$ cat config.mk
export PLATFORM = ihp-sg13g2
export DESIGN_NAME = bfn_train_unit
export DESIGN_NICKNAME = d
export VERILOG_FILES = /design/src/rtl/bfn_train_unit.sv
export SDC_FILE = /design/constraint.sdc
export NUM_CORES = 2
export LEC_CHECK = 0
export BUFFER_PORTS_ARGS = -buffer_cell sg13g2_buf_2
export CORE_AREA = 20 20 676 679
export DETAILED_ROUTE_END_ITERATION = 8
export DIE_AREA = 0 0 696 699
export MAX_ROUTING_LAYER = Metal4
export PLACE_DENSITY = 0.73
export SLEW_MARGIN = 40
export SYNTH_ARGS = -nofsm -noshare
export SYNTH_HDL_FRONTEND = slang
export SYNTH_HIERARCHICAL = 1
export SYNTH_SLANG_ARGS = --single-unit
$ cat constraint.sdc
create_clock -name clk -period 2.1 [get_ports clk]
set_clock_uncertainty 0.05 [all_clocks]
set_input_delay 0.42 -clock clk [delete_from_list [all_inputs] [get_ports clk]]
set_output_delay 0.42 -clock clk [all_outputs]
set_load 0.005 [all_outputs]
$ cat src/rtl/bfn_train_unit.sv
// bfn_train_unit: in-order training stage for the perceptron predictor.
// Predictions queue in a FIFO; the oldest resolves, optionally trains, and the
// saturated row is handed back to the weight table over a valid/ready port.

// One weight lane: step toward the outcome, holding at the [-4,+3] rails.
module bfn_wupd (
  input  logic [2:0] w_i,
  input  logic       up_i,
  output logic [2:0] w_o
);
  // Saturating +/-1 step.
  always_comb begin
    w_o = w_i;
    if (up_i && (w_i != 3'b011))       w_o = w_i + 3'd1;
    else if (!up_i && (w_i != 3'b100)) w_o = w_i - 3'd1;
  end
endmodule

module bfn_train_unit #(
  parameter int DEPTH = 8,
  parameter int IDX_W = 10,
  parameter int THETA = 20
) (
  input  logic             clk,
  input  logic             rst_n,
  input  logic             pred_valid,
  output logic             pred_ready,
  input  logic [IDX_W-1:0] pred_idx,
  input  logic [8:0]       pred_total,
  input  logic [47:0]      pred_conv_w,
  input  logic [143:0]     pred_rs_w,
  input  logic [1:0]       pred_bias,
  input  logic [15:0]      pred_conv_hist,
  input  logic [47:0]      pred_rs_hist,
  output logic             pred_taken,
  input  logic             res_valid,
  input  logic             res_taken,
  output logic             res_ready,
  input  logic             flush,
  output logic             wb_valid,
  input  logic             wb_ready,
  output logic [IDX_W-1:0] wb_idx,
  output logic [47:0]      wb_conv_w,
  output logic [143:0]     wb_rs_w,
  output logic [1:0]       wb_bias,
  output logic [$clog2(DEPTH):0] occupancy,
  output logic [15:0]      cnt_mispred,
  output logic [15:0]      cnt_train
);
  localparam int PW = $clog2(DEPTH);
  localparam int CW = PW + 1;
  localparam int NW = 64;  // 16 conv lanes then 48 rs lanes

  typedef struct packed {
    logic [IDX_W-1:0] idx;
    logic [8:0]       total;
    logic [191:0]     w;     // {rs_w, conv_w}
    logic [1:0]       bias;
    logic [63:0]      hist;  // {rs_hist, conv_hist}
  } ent_t;

  typedef enum logic [1:0] {IDLE, CALC, WB} state_t;

  ent_t             mem_q [DEPTH];
  ent_t             head;
  state_t           state_q, state_d;
  logic [PW-1:0]    head_q, head_d, tail_q, tail_d;
  logic [CW-1:0]    count_q, count_d;
  logic [15:0]      cnt_mispred_q, cnt_mispred_d, cnt_train_q, cnt_train_d;
  logic [IDX_W-1:0] hold_idx_q, hold_idx_d, wb_idx_q, wb_idx_d;
  logic [191:0]     hold_w_q, hold_w_d, wb_w_q, wb_w_d, upd_w;
  logic [63:0]      hold_h_q, hold_h_d;
  logic [1:0]       hold_bias_q, hold_bias_d, wb_bias_q, wb_bias_d, upd_bias;
  logic             hold_taken_q, hold_taken_d, wb_valid_q, wb_valid_d;
  logic             push, pop, mis, train;
  logic [9:0]       tot_x, mag;

  assign pred_ready  = (count_q < CW'(DEPTH));
  assign res_ready   = (state_q == IDLE) && (count_q != '0);
  assign pred_taken  = ~pred_total[8];
  assign occupancy   = count_q;
  assign cnt_mispred = cnt_mispred_q;
  assign cnt_train   = cnt_train_q;
  assign wb_valid    = wb_valid_q;
  assign wb_idx      = wb_idx_q;
  assign wb_conv_w   = wb_w_q[47:0];
  assign wb_rs_w     = wb_w_q[191:48];
  assign wb_bias     = wb_bias_q;

  // Per-lane weight update from the held row.
  for (genvar g = 0; g < NW; g++) begin : g_lane
    bfn_wupd u_wupd (
      .w_i  (hold_w_q[3*g +: 3]),
      .up_i (hold_h_q[g] == hold_taken_q),
      .w_o  (upd_w[3*g +: 3])
    );
  end

  // Bias steps toward the outcome, saturating to [-2,+1].
  always_comb begin
    upd_bias = hold_bias_q;
    if (hold_taken_q && (hold_bias_q != 2'b01))       upd_bias = hold_bias_q + 2'd1;
    else if (!hold_taken_q && (hold_bias_q != 2'b10)) upd_bias = hold_bias_q - 2'd1;
  end

  // FIFO bookkeeping, train decision and resolve/write-back sequencing.
  always_comb begin
    head    = mem_q[head_q];
    push    = pred_valid && pred_ready && !flush;
    pop     = res_valid && res_ready && !flush;
    tot_x   = {head.total[8], head.total};
    mag     = head.total[8] ? (10'd0 - tot_x) : tot_x;
    mis     = (~head.total[8]) != res_taken;
    train   = mis || (mag <= 10'(THETA));

    state_d       = state_q;
    head_d        = head_q;
    tail_d        = tail_q;
    count_d       = count_q + CW'(push) - CW'(pop);
    cnt_mispred_d = cnt_mispred_q;
    cnt_train_d   = cnt_train_q;
    hold_idx_d    = hold_idx_q;
    hold_w_d      = hold_w_q;
    hold_h_d      = hold_h_q;
    hold_bias_d   = hold_bias_q;
    hold_taken_d  = hold_taken_q;
    wb_valid_d    = wb_valid_q;
    wb_idx_d      = wb_idx_q;
    wb_w_d        = wb_w_q;
    wb_bias_d     = wb_bias_q;

    if (push) tail_d = tail_q + PW'(1);
    if (pop)  head_d = head_q + PW'(1);
    // Flush empties the queue but leaves an already-resolved update alone.
    if (flush) begin
      head_d  = '0;
      tail_d  = '0;
      count_d = '0;
    end

    case (state_q)
      IDLE: if (pop) begin
        if (mis) cnt_mispred_d = cnt_mispred_q + 16'd1;
        if (train) begin
          cnt_train_d  = cnt_train_q + 16'd1;
          hold_idx_d   = head.idx;
          hold_w_d     = head.w;
          hold_h_d     = head.hist;
          hold_bias_d  = head.bias;
          hold_taken_d = res_taken;
          state_d      = CALC;
        end
      end
      CALC: begin
        wb_valid_d = 1'b1;
        wb_idx_d   = hold_idx_q;
        wb_w_d     = upd_w;
        wb_bias_d  = upd_bias;
        state_d    = WB;
      end
      WB: if (wb_ready) begin
        wb_valid_d = 1'b0;
        state_d    = IDLE;
      end
      default: state_d = IDLE;
    endcase
  end

  // Entry storage; contents are only meaningful between tail and head.
  always_ff @(posedge clk) begin
    if (push) mem_q[tail_q] <= '{idx: pred_idx, total: pred_total,
                                 w: {pred_rs_w, pred_conv_w}, bias: pred_bias,
                                 hist: {pred_rs_hist, pred_conv_hist}};
  end

  // Control and output state.
  always_ff @(posedge clk or negedge rst_n) begin
    if (!rst_n) begin
      state_q       <= IDLE;
      head_q        <= '0;
      tail_q        <= '0;
      count_q       <= '0;
      cnt_mispred_q <= '0;
      cnt_train_q   <= '0;
      hold_idx_q    <= '0;
      hold_w_q      <= '0;
      hold_h_q      <= '0;
      hold_bias_q   <= '0;
      hold_taken_q  <= 1'b0;
      wb_valid_q    <= 1'b0;
      wb_idx_q      <= '0;
      wb_w_q        <= '0;
      wb_bias_q     <= '0;
    end else begin
      state_q       <= state_d;
      head_q        <= head_d;
      tail_q        <= tail_d;
      count_q       <= count_d;
      cnt_mispred_q <= cnt_mispred_d;
      cnt_train_q   <= cnt_train_d;
      hold_idx_q    <= hold_idx_d;
      hold_w_q      <= hold_w_d;
      hold_h_q      <= hold_h_d;
      hold_bias_q   <= hold_bias_d;
      hold_taken_q  <= hold_taken_d;
      wb_valid_q    <= wb_valid_d;
      wb_idx_q      <= wb_idx_d;
      wb_w_q        <= wb_w_d;
      wb_bias_q     <= wb_bias_d;
    end
  end
endmodule

# Yosys cells after proc, flatten, opt, wreduce, memory -nomap -nowiden
# Memory sizes are Yosys's and may differ from the RTL's.
# Index checks and enable logic that the tools add are counted.
# totals
wordCells	712
n_memories	1
output_inout_bits	244
regBits	518
ramBits	2216
in_bits	284
# mem_list
name	depth	word_bits	read_ports	rd_ports_with_merged_regs	wr	line_no	text
mem_q	8	277	1	0	1	64	ent_t mem_q [DEPTH];
# classes
magnitude_cmp	2
mux	144
n_reduce_logical	211
n_bitwise	2
add_sub_neg	137
eq_ne	200
# ops
op	n
$mux 3	132
$add 3x1->3 const B	66
$ne 3x2->1 const B	64
$ne 3x3->1 const B	64
$sub 3x1->3 const B	64
$logic_and 1x1->1	135
$logic_not 1->1	66
$eq 1x1->1	64
$add 16x1->16 const B	2
$le 10x5->1 const B	1
$mux 10	1
$mux 2	5
$sub 1x9->10 const A	1
$reduce_and 3->1	3
$ne 2x2->1 const B	4
$pmux 2 s3	1
$reduce_bool 2->1	3
$add 4x1->4	1
$lt 4x4->1 const B	1
$mux 4	1
$reduce_bool 4->1	1
$sub 4x1->4	1
$mux 1	3
$add 2x1->2 const B	1
10 further kinds	11

# Logic depth before layout (Yosys ltp)
# An unclocked memory read counts as a cell.
# depth
word_depth	8
depth_mapped	14
depth_no_buf	7

# Cells and area by module
# The synthesis kept the hierarchy.
# by_module_without_submodules
mod	area_each_um2	seq_area_each_um2	cells_per_inst	instances
bfn_train_unit	218845.7	133935.4	7337	1
bfn_wupd	125.2	0.0	14	64

# Worst setup path after synthesis
# No wires, ideal clock.
# synth_timing
kind	reg2reg
startpoint	register head_q[1]
endpoint	register hold_w_q[172]
n_path_buf	6
arrival_ns	1.542
synth_period_minus_slack_ns	1.714
path_slack_ns	0.386
required_ns	1.928
setup_time_ns	0.122
path_stages_with_launch	13
cell_sequence	dfrbpq_1 buf_8 buf_8 mux4_1 mux2_1 nor4_1 a21oi_1 buf_4 nor2_1 buf_8 buf_16 buf_8 mux2_1
# synth_between
elab_chain_len	6
word_cells_on_any_way	8
classes_between	add/sub (1); order compare (1); eq/ne (1); mux (1); bitwise (1); reduce/logical (2); memory (1)
# synth_lines
element	line_no	text
start: declaration	67	logic [PW-1:0] head_q, head_d, tail_q, tail_d;
start signal: assignment	180	head_q <= '0;
start signal: assignment	196	head_q <= head_d;
$mem_v2 8x277 (*)	n/a	
$sub 1x9->10	112	mag = head.total[8] ? (10'd0 - tot_x) : tot_x;
$mux 10	112	
$le 10x5->1	114	train = mis || (mag <= 10'(THETA));
$logic_or 1x1->1	114	
$reduce_and 3->1 (no line)	n/a	
end signal: assignment	202	hold_w_q <= hold_w_d;
end: declaration	71	logic [191:0] hold_w_q, hold_w_d, wb_w_q, wb_w_d, upd_w;
# Mark *: on every way between the ends. The rest lies on a longest branch, timed or not.
# A chain may end at the register's enable or synchronous reset.

# Worst setup path in the final report
# layout_timing
startpoint	input port flush
endpoint	memory mem_q[6][30] (netlist name)
# layout_between
elab_chain_len	4
# layout_lines
element	line_no	text
start: declaration	39	input logic flush,
$logic_not 1->1	109	push = pred_valid && pred_ready && !flush;
$logic_and 1x1->1	109	
$mux 1	171	if (push) mem_q[tail_q] <= '{idx: pred_idx, total: pred_total,
$mux 1 (implied by the code)	171	
end: declaration	64	
# Every way passes these cells.

==> summary.md <==
| Metric | Value |
|---|---|
| Status | finished with violations |
| Failing checks | max-fanout violations |
| Post-layout utilization of the core | 64.62% |
| Initial core utilization | 52.91% |
| Worst setup SP type | input pin |
| Worst vdd ir | around 14 mV |
| WHS Path Cells | 2 |
| Critical Path RT | 2.40 ns |
| Setup-failing EPs final | 0 |
| Endpoints failing hold | 0 |
| Clock Power Share | around 28% |
| Metal2 wire length | 237.9 mm |
| Final Non-Filler Cells | 11,900 |
| Overflow after GRT | 0 |
| Area Overhead vs Synth | 22.13% |
| Sequential power share | 53.7% |
| Maxcap violations | 0 |
| H-tree depth | 6 |
| Root buf cell | buf_16 |
| Crit path time final | between 2 and 2.5 ns |
| IO Count | 528 |
| Via density | 6.138 |
| GP Congestion | a little over 0.6 |
| Post-route DRC violation count | 0 |
| CTS tree | built |
| Hold_sp | pred_conv_hist[8] |
| Tap cells | 0 |
| Die Y | approximately 700 µm |
| R2R Setup Slk | ~0.030 ns |
| Largest net degree at the start of global routing | 17 |
| Top cells by area, synth | dfrbpq_1 (59%), mux2_1 (24%), mux4_1 (9.2%) |
| Max Slew Vio Count | 0 |
| Via Count | approximately 73,000 |
| Worst setup path class | input pin to register |
| Fmax | 0.4806 GHz |
| Leading area contributor after synthesis | dfrbpq_1 |
| Seq/Total Area, Yosys | 59.04% |
| Critical path fanouts, max | 8 |
| Port Buf Inserts | 527 |
| FP Rows | 173 |
| Worst-Skew Late Latency | 0.48 ns |
| Vias in the first global route | 80,960 |
| Clock tree buffer depth | 4 |
| First-pass GRT wire length | 650.1 mm |
| Initial antenna violation count | 20 |
| Die X | 696 µm |
| Yosys Warn Count | 67 |
| Pins over their fanout limit | 1 |
| Die ar. | 486,500 µm² |
| Most numerous cell in the Yosys netlist | mux2_1 |
| Worst Max-Slew Pin Slew | 0.4894 ns |
| Final Cycle Share | 99.09% |
| Hold Path Class | input pin to register |
| CP most frequent cell | buf_2 |
| LEAKAGE | ~12,000 nW |
| Mean Syn Cell Area | 27.55 µm² |
| Worst Reg-to-Reg Cells | 10 |
| Hold Path End | mem_q[5][8] |
| Synthesized flop and latch total | around 2,700 |
| Total wire length | around 440 mm |
| Share of the synthesized area in the top cell type | 59.04% |
| Top cells by count, synth | mux2_1 (2,957), dfrbpq_1 (2,734), mux4_1 (550), buf_1 (530), buf_2 (229) |
| CTS Sinks | roughly 2,700 |
| Main flop type after synthesis | dfrbpq_1 |
| RSZ-0062 raised after global routing | yes |
| Layout cell share with drive strength beyond 1 | 13.12% |
| Reg2reg end | cnt_train[3] |
| Iter 0 DRT Violations | 3,557 |
| Total GRT Usage | between 15 and 20% |
| Switch Pwr | around 35 mW |
| Slowest stage cell, crit path | dlygate4sd3_1 |
| CP Capture Type | register |
| Worst EP arrival | ~2.4 ns |
| Core area | 428,800 µm² |
| Power per cell area | a little over 600 nW/µm² |
| P_int | 136.7 mW |
| Logic pwr share | 18.2% |
| Syn Inst Count | a little over 8,000 |
| Critical path cell sequence | dlygate4sd3_1, buf_2, nor2_1, nand3_1, nor3_1, buf_1, buf_8, buf_8, buf_2, buf_2, mux2_1 |
| Pre-antenna DRT Iters | 5 |
| Wire length on Metal4 | between 6 and 7 mm |
| HPWL after DPL | 327.9 mm |
| Yosys cell types | 37 |
| Switching Fraction | 20.25% |
| Cell area after synthesis | 226,900 µm² |
| Cells after DPL | between 10,000 and 15,000 |
| Post-layout nets | 12,130 |
| Post-route ant nets | 0 |
| Clock transition at path regs | 0.02 ns |
| R2R Path Start | head_q[1] |
| Slew headroom | between 80% and 90% |
| Wire length per cell | 36.69 µm |
| Largest stage delay on the critical path | 0.36 ns |
| Metal3 WL | between 150 and 200 mm |
| CTS Buf Count | roughly 420 |
-- kinds of logic after synthesis --
kind of cell	after synthesis	share of synthesized area [%]
other	1	0.003199
buffers and inverters	952	3.484
AOI/OAI and AO/OA	345	1.593
DFF	2734	59.04
muxes	3508	32.90
and+or+nand+nor	523	1.896
xor gates and xnor gates	170	1.088
-- per-layer routing --
metal / share of wire, % / track usage [%]
Metal2: 55 / 27.37
Metal3: 44 / 17.99
Metal5: 0 / -
Metal4: 1.5 / 0.1611
-- sequential cells by signal, indices dropped and copies added (netlist names) --
name          count
hold_h_q         64
wb_bias           2
occupancy         4
state_q           2
tail_q            3
cnt_train        16
hold_bias_q       2
hold_taken_q      1
hold_w_q        192
mem_q          2216
wb_w_q          192
wb_valid          1
head_q            3
hold_idx_q       10
wb_idx           10
cnt_mispred      16
-- cell usage in the layout (no fill, tap or decap), types with 3 or more instances in the layout --
| master | n |
|---|---|
| xnor2_1 | 153 |
| o21ai_1 | 143 |
| buf_4 | 99 |
| tiehi | 2216 |
| a221oi_1 | 68 |
| and3_1 | 3 |
| nor2b_1 | 8 |
| nor2_1 | 216 |
| nand3_1 | 15 |
| dlygate4sd3_1 | 278 |
| a22oi_1 | 64 |
| or2_2 | 64 |
| nand2b_1 | 6 |
| antennanp | 10 |
| buf_16 | 477 |
| buf_1 | 478 |
| dfrbpq_1 | 2733 |
| or2_1 | 7 |
| a21oi_1 | 69 |
| nand4_1 | 13 |
| and4_1 | 4 |
| inv_1 | 147 |
| nor4_1 | 8 |
| and2_1 | 6 |
| buf_2 | 782 |
| mux2_1 | 2956 |
| buf_8 | 126 |
| nand2_1 | 148 |
| mux4_1 | 550 |
| xor2_1 | 17 |
| nor3_1 | 17 |
-- timing repair --
action / 4_1_cts / 5_1_grt
hold endpoints to repair: 2139 / 0
setup endpoints to repair: 280 / 215
pin swaps: 2 / 0
setup buffers: 1 / 3
hold buffers: 278 / 0
gates resized for setup: 16 / 27
-- area by class of cell --
class / count / area, µm²
clock inverter: 1 / 7.258
tie: 2216 / 16080
antenna: 10 / 54.43
clock buffer: 465 / 21090
sequential: 2734 / 133900
inverter: 148 / 807.4
fill: 18260 / 151700
timing repair buffer: 1775 / 20060
multi-input combinational: 4546 / 85030
-- per-stage QoR --
step	setup TNS [ns]	power (mW)	instance area [µm²]	worst slack (ns)	hold WS (ns)
3_3_place_gp	-35.23	121.6	251100	-0.2443	0.2232
2_1_floorplan	0	113.2	242900	0.3859	0.2122
5_1_grt	-8.389	177.1	277100	-0.1163	0.002819
6_report	0	171.4	277100	0.01919	0.1797
4_1_cts	-0.004900	171.7	276900	-0.004900	0.003130
3_5_place_dp	-56.47	123.1	251100	-0.3021	0.2288
-- worst max-delay path: cells and delay by family --
kind | cells | cell delay, ns
muxes | 1 | 0.20
and+or+nand+nor | 3 | 0.49
buffers and inverters | 7 | 1.26
-- worst max-delay path by stage --
stage | depth (start not counted) | slack (ns) | end | start
floorplan | 12 | 0.39 | hold_w_q[172] | head_q[1]
global placement | 10 | -0.24 | hold_w_q[46] | head_q[1]
detailed placement | 10 | -0.30 | hold_w_q[157] | head_q[1]
CTS | 11 | -0.005 | hold_w_q[188] | head_q[1]
global route | 11 | -0.12 | hold_w_q[188] | head_q[1]
finish | 11 | 0.02 | mem_q[6][30] | flush
-- power groups by stage --
stage	clock (mW)	combinational, mW	sequential [mW]
2_1_floorplan	0	22.9	90.3
3_3_place_gp	0	29.5	92.0
3_5_place_dp	0	30.5	92.5
4_1_cts	48.4	31.3	92.1
5_1_grt	50.2	33.9	93.0
6_report	48.2	31.2	92.0
Note: power is estimated with default switching activity, not from simulation.
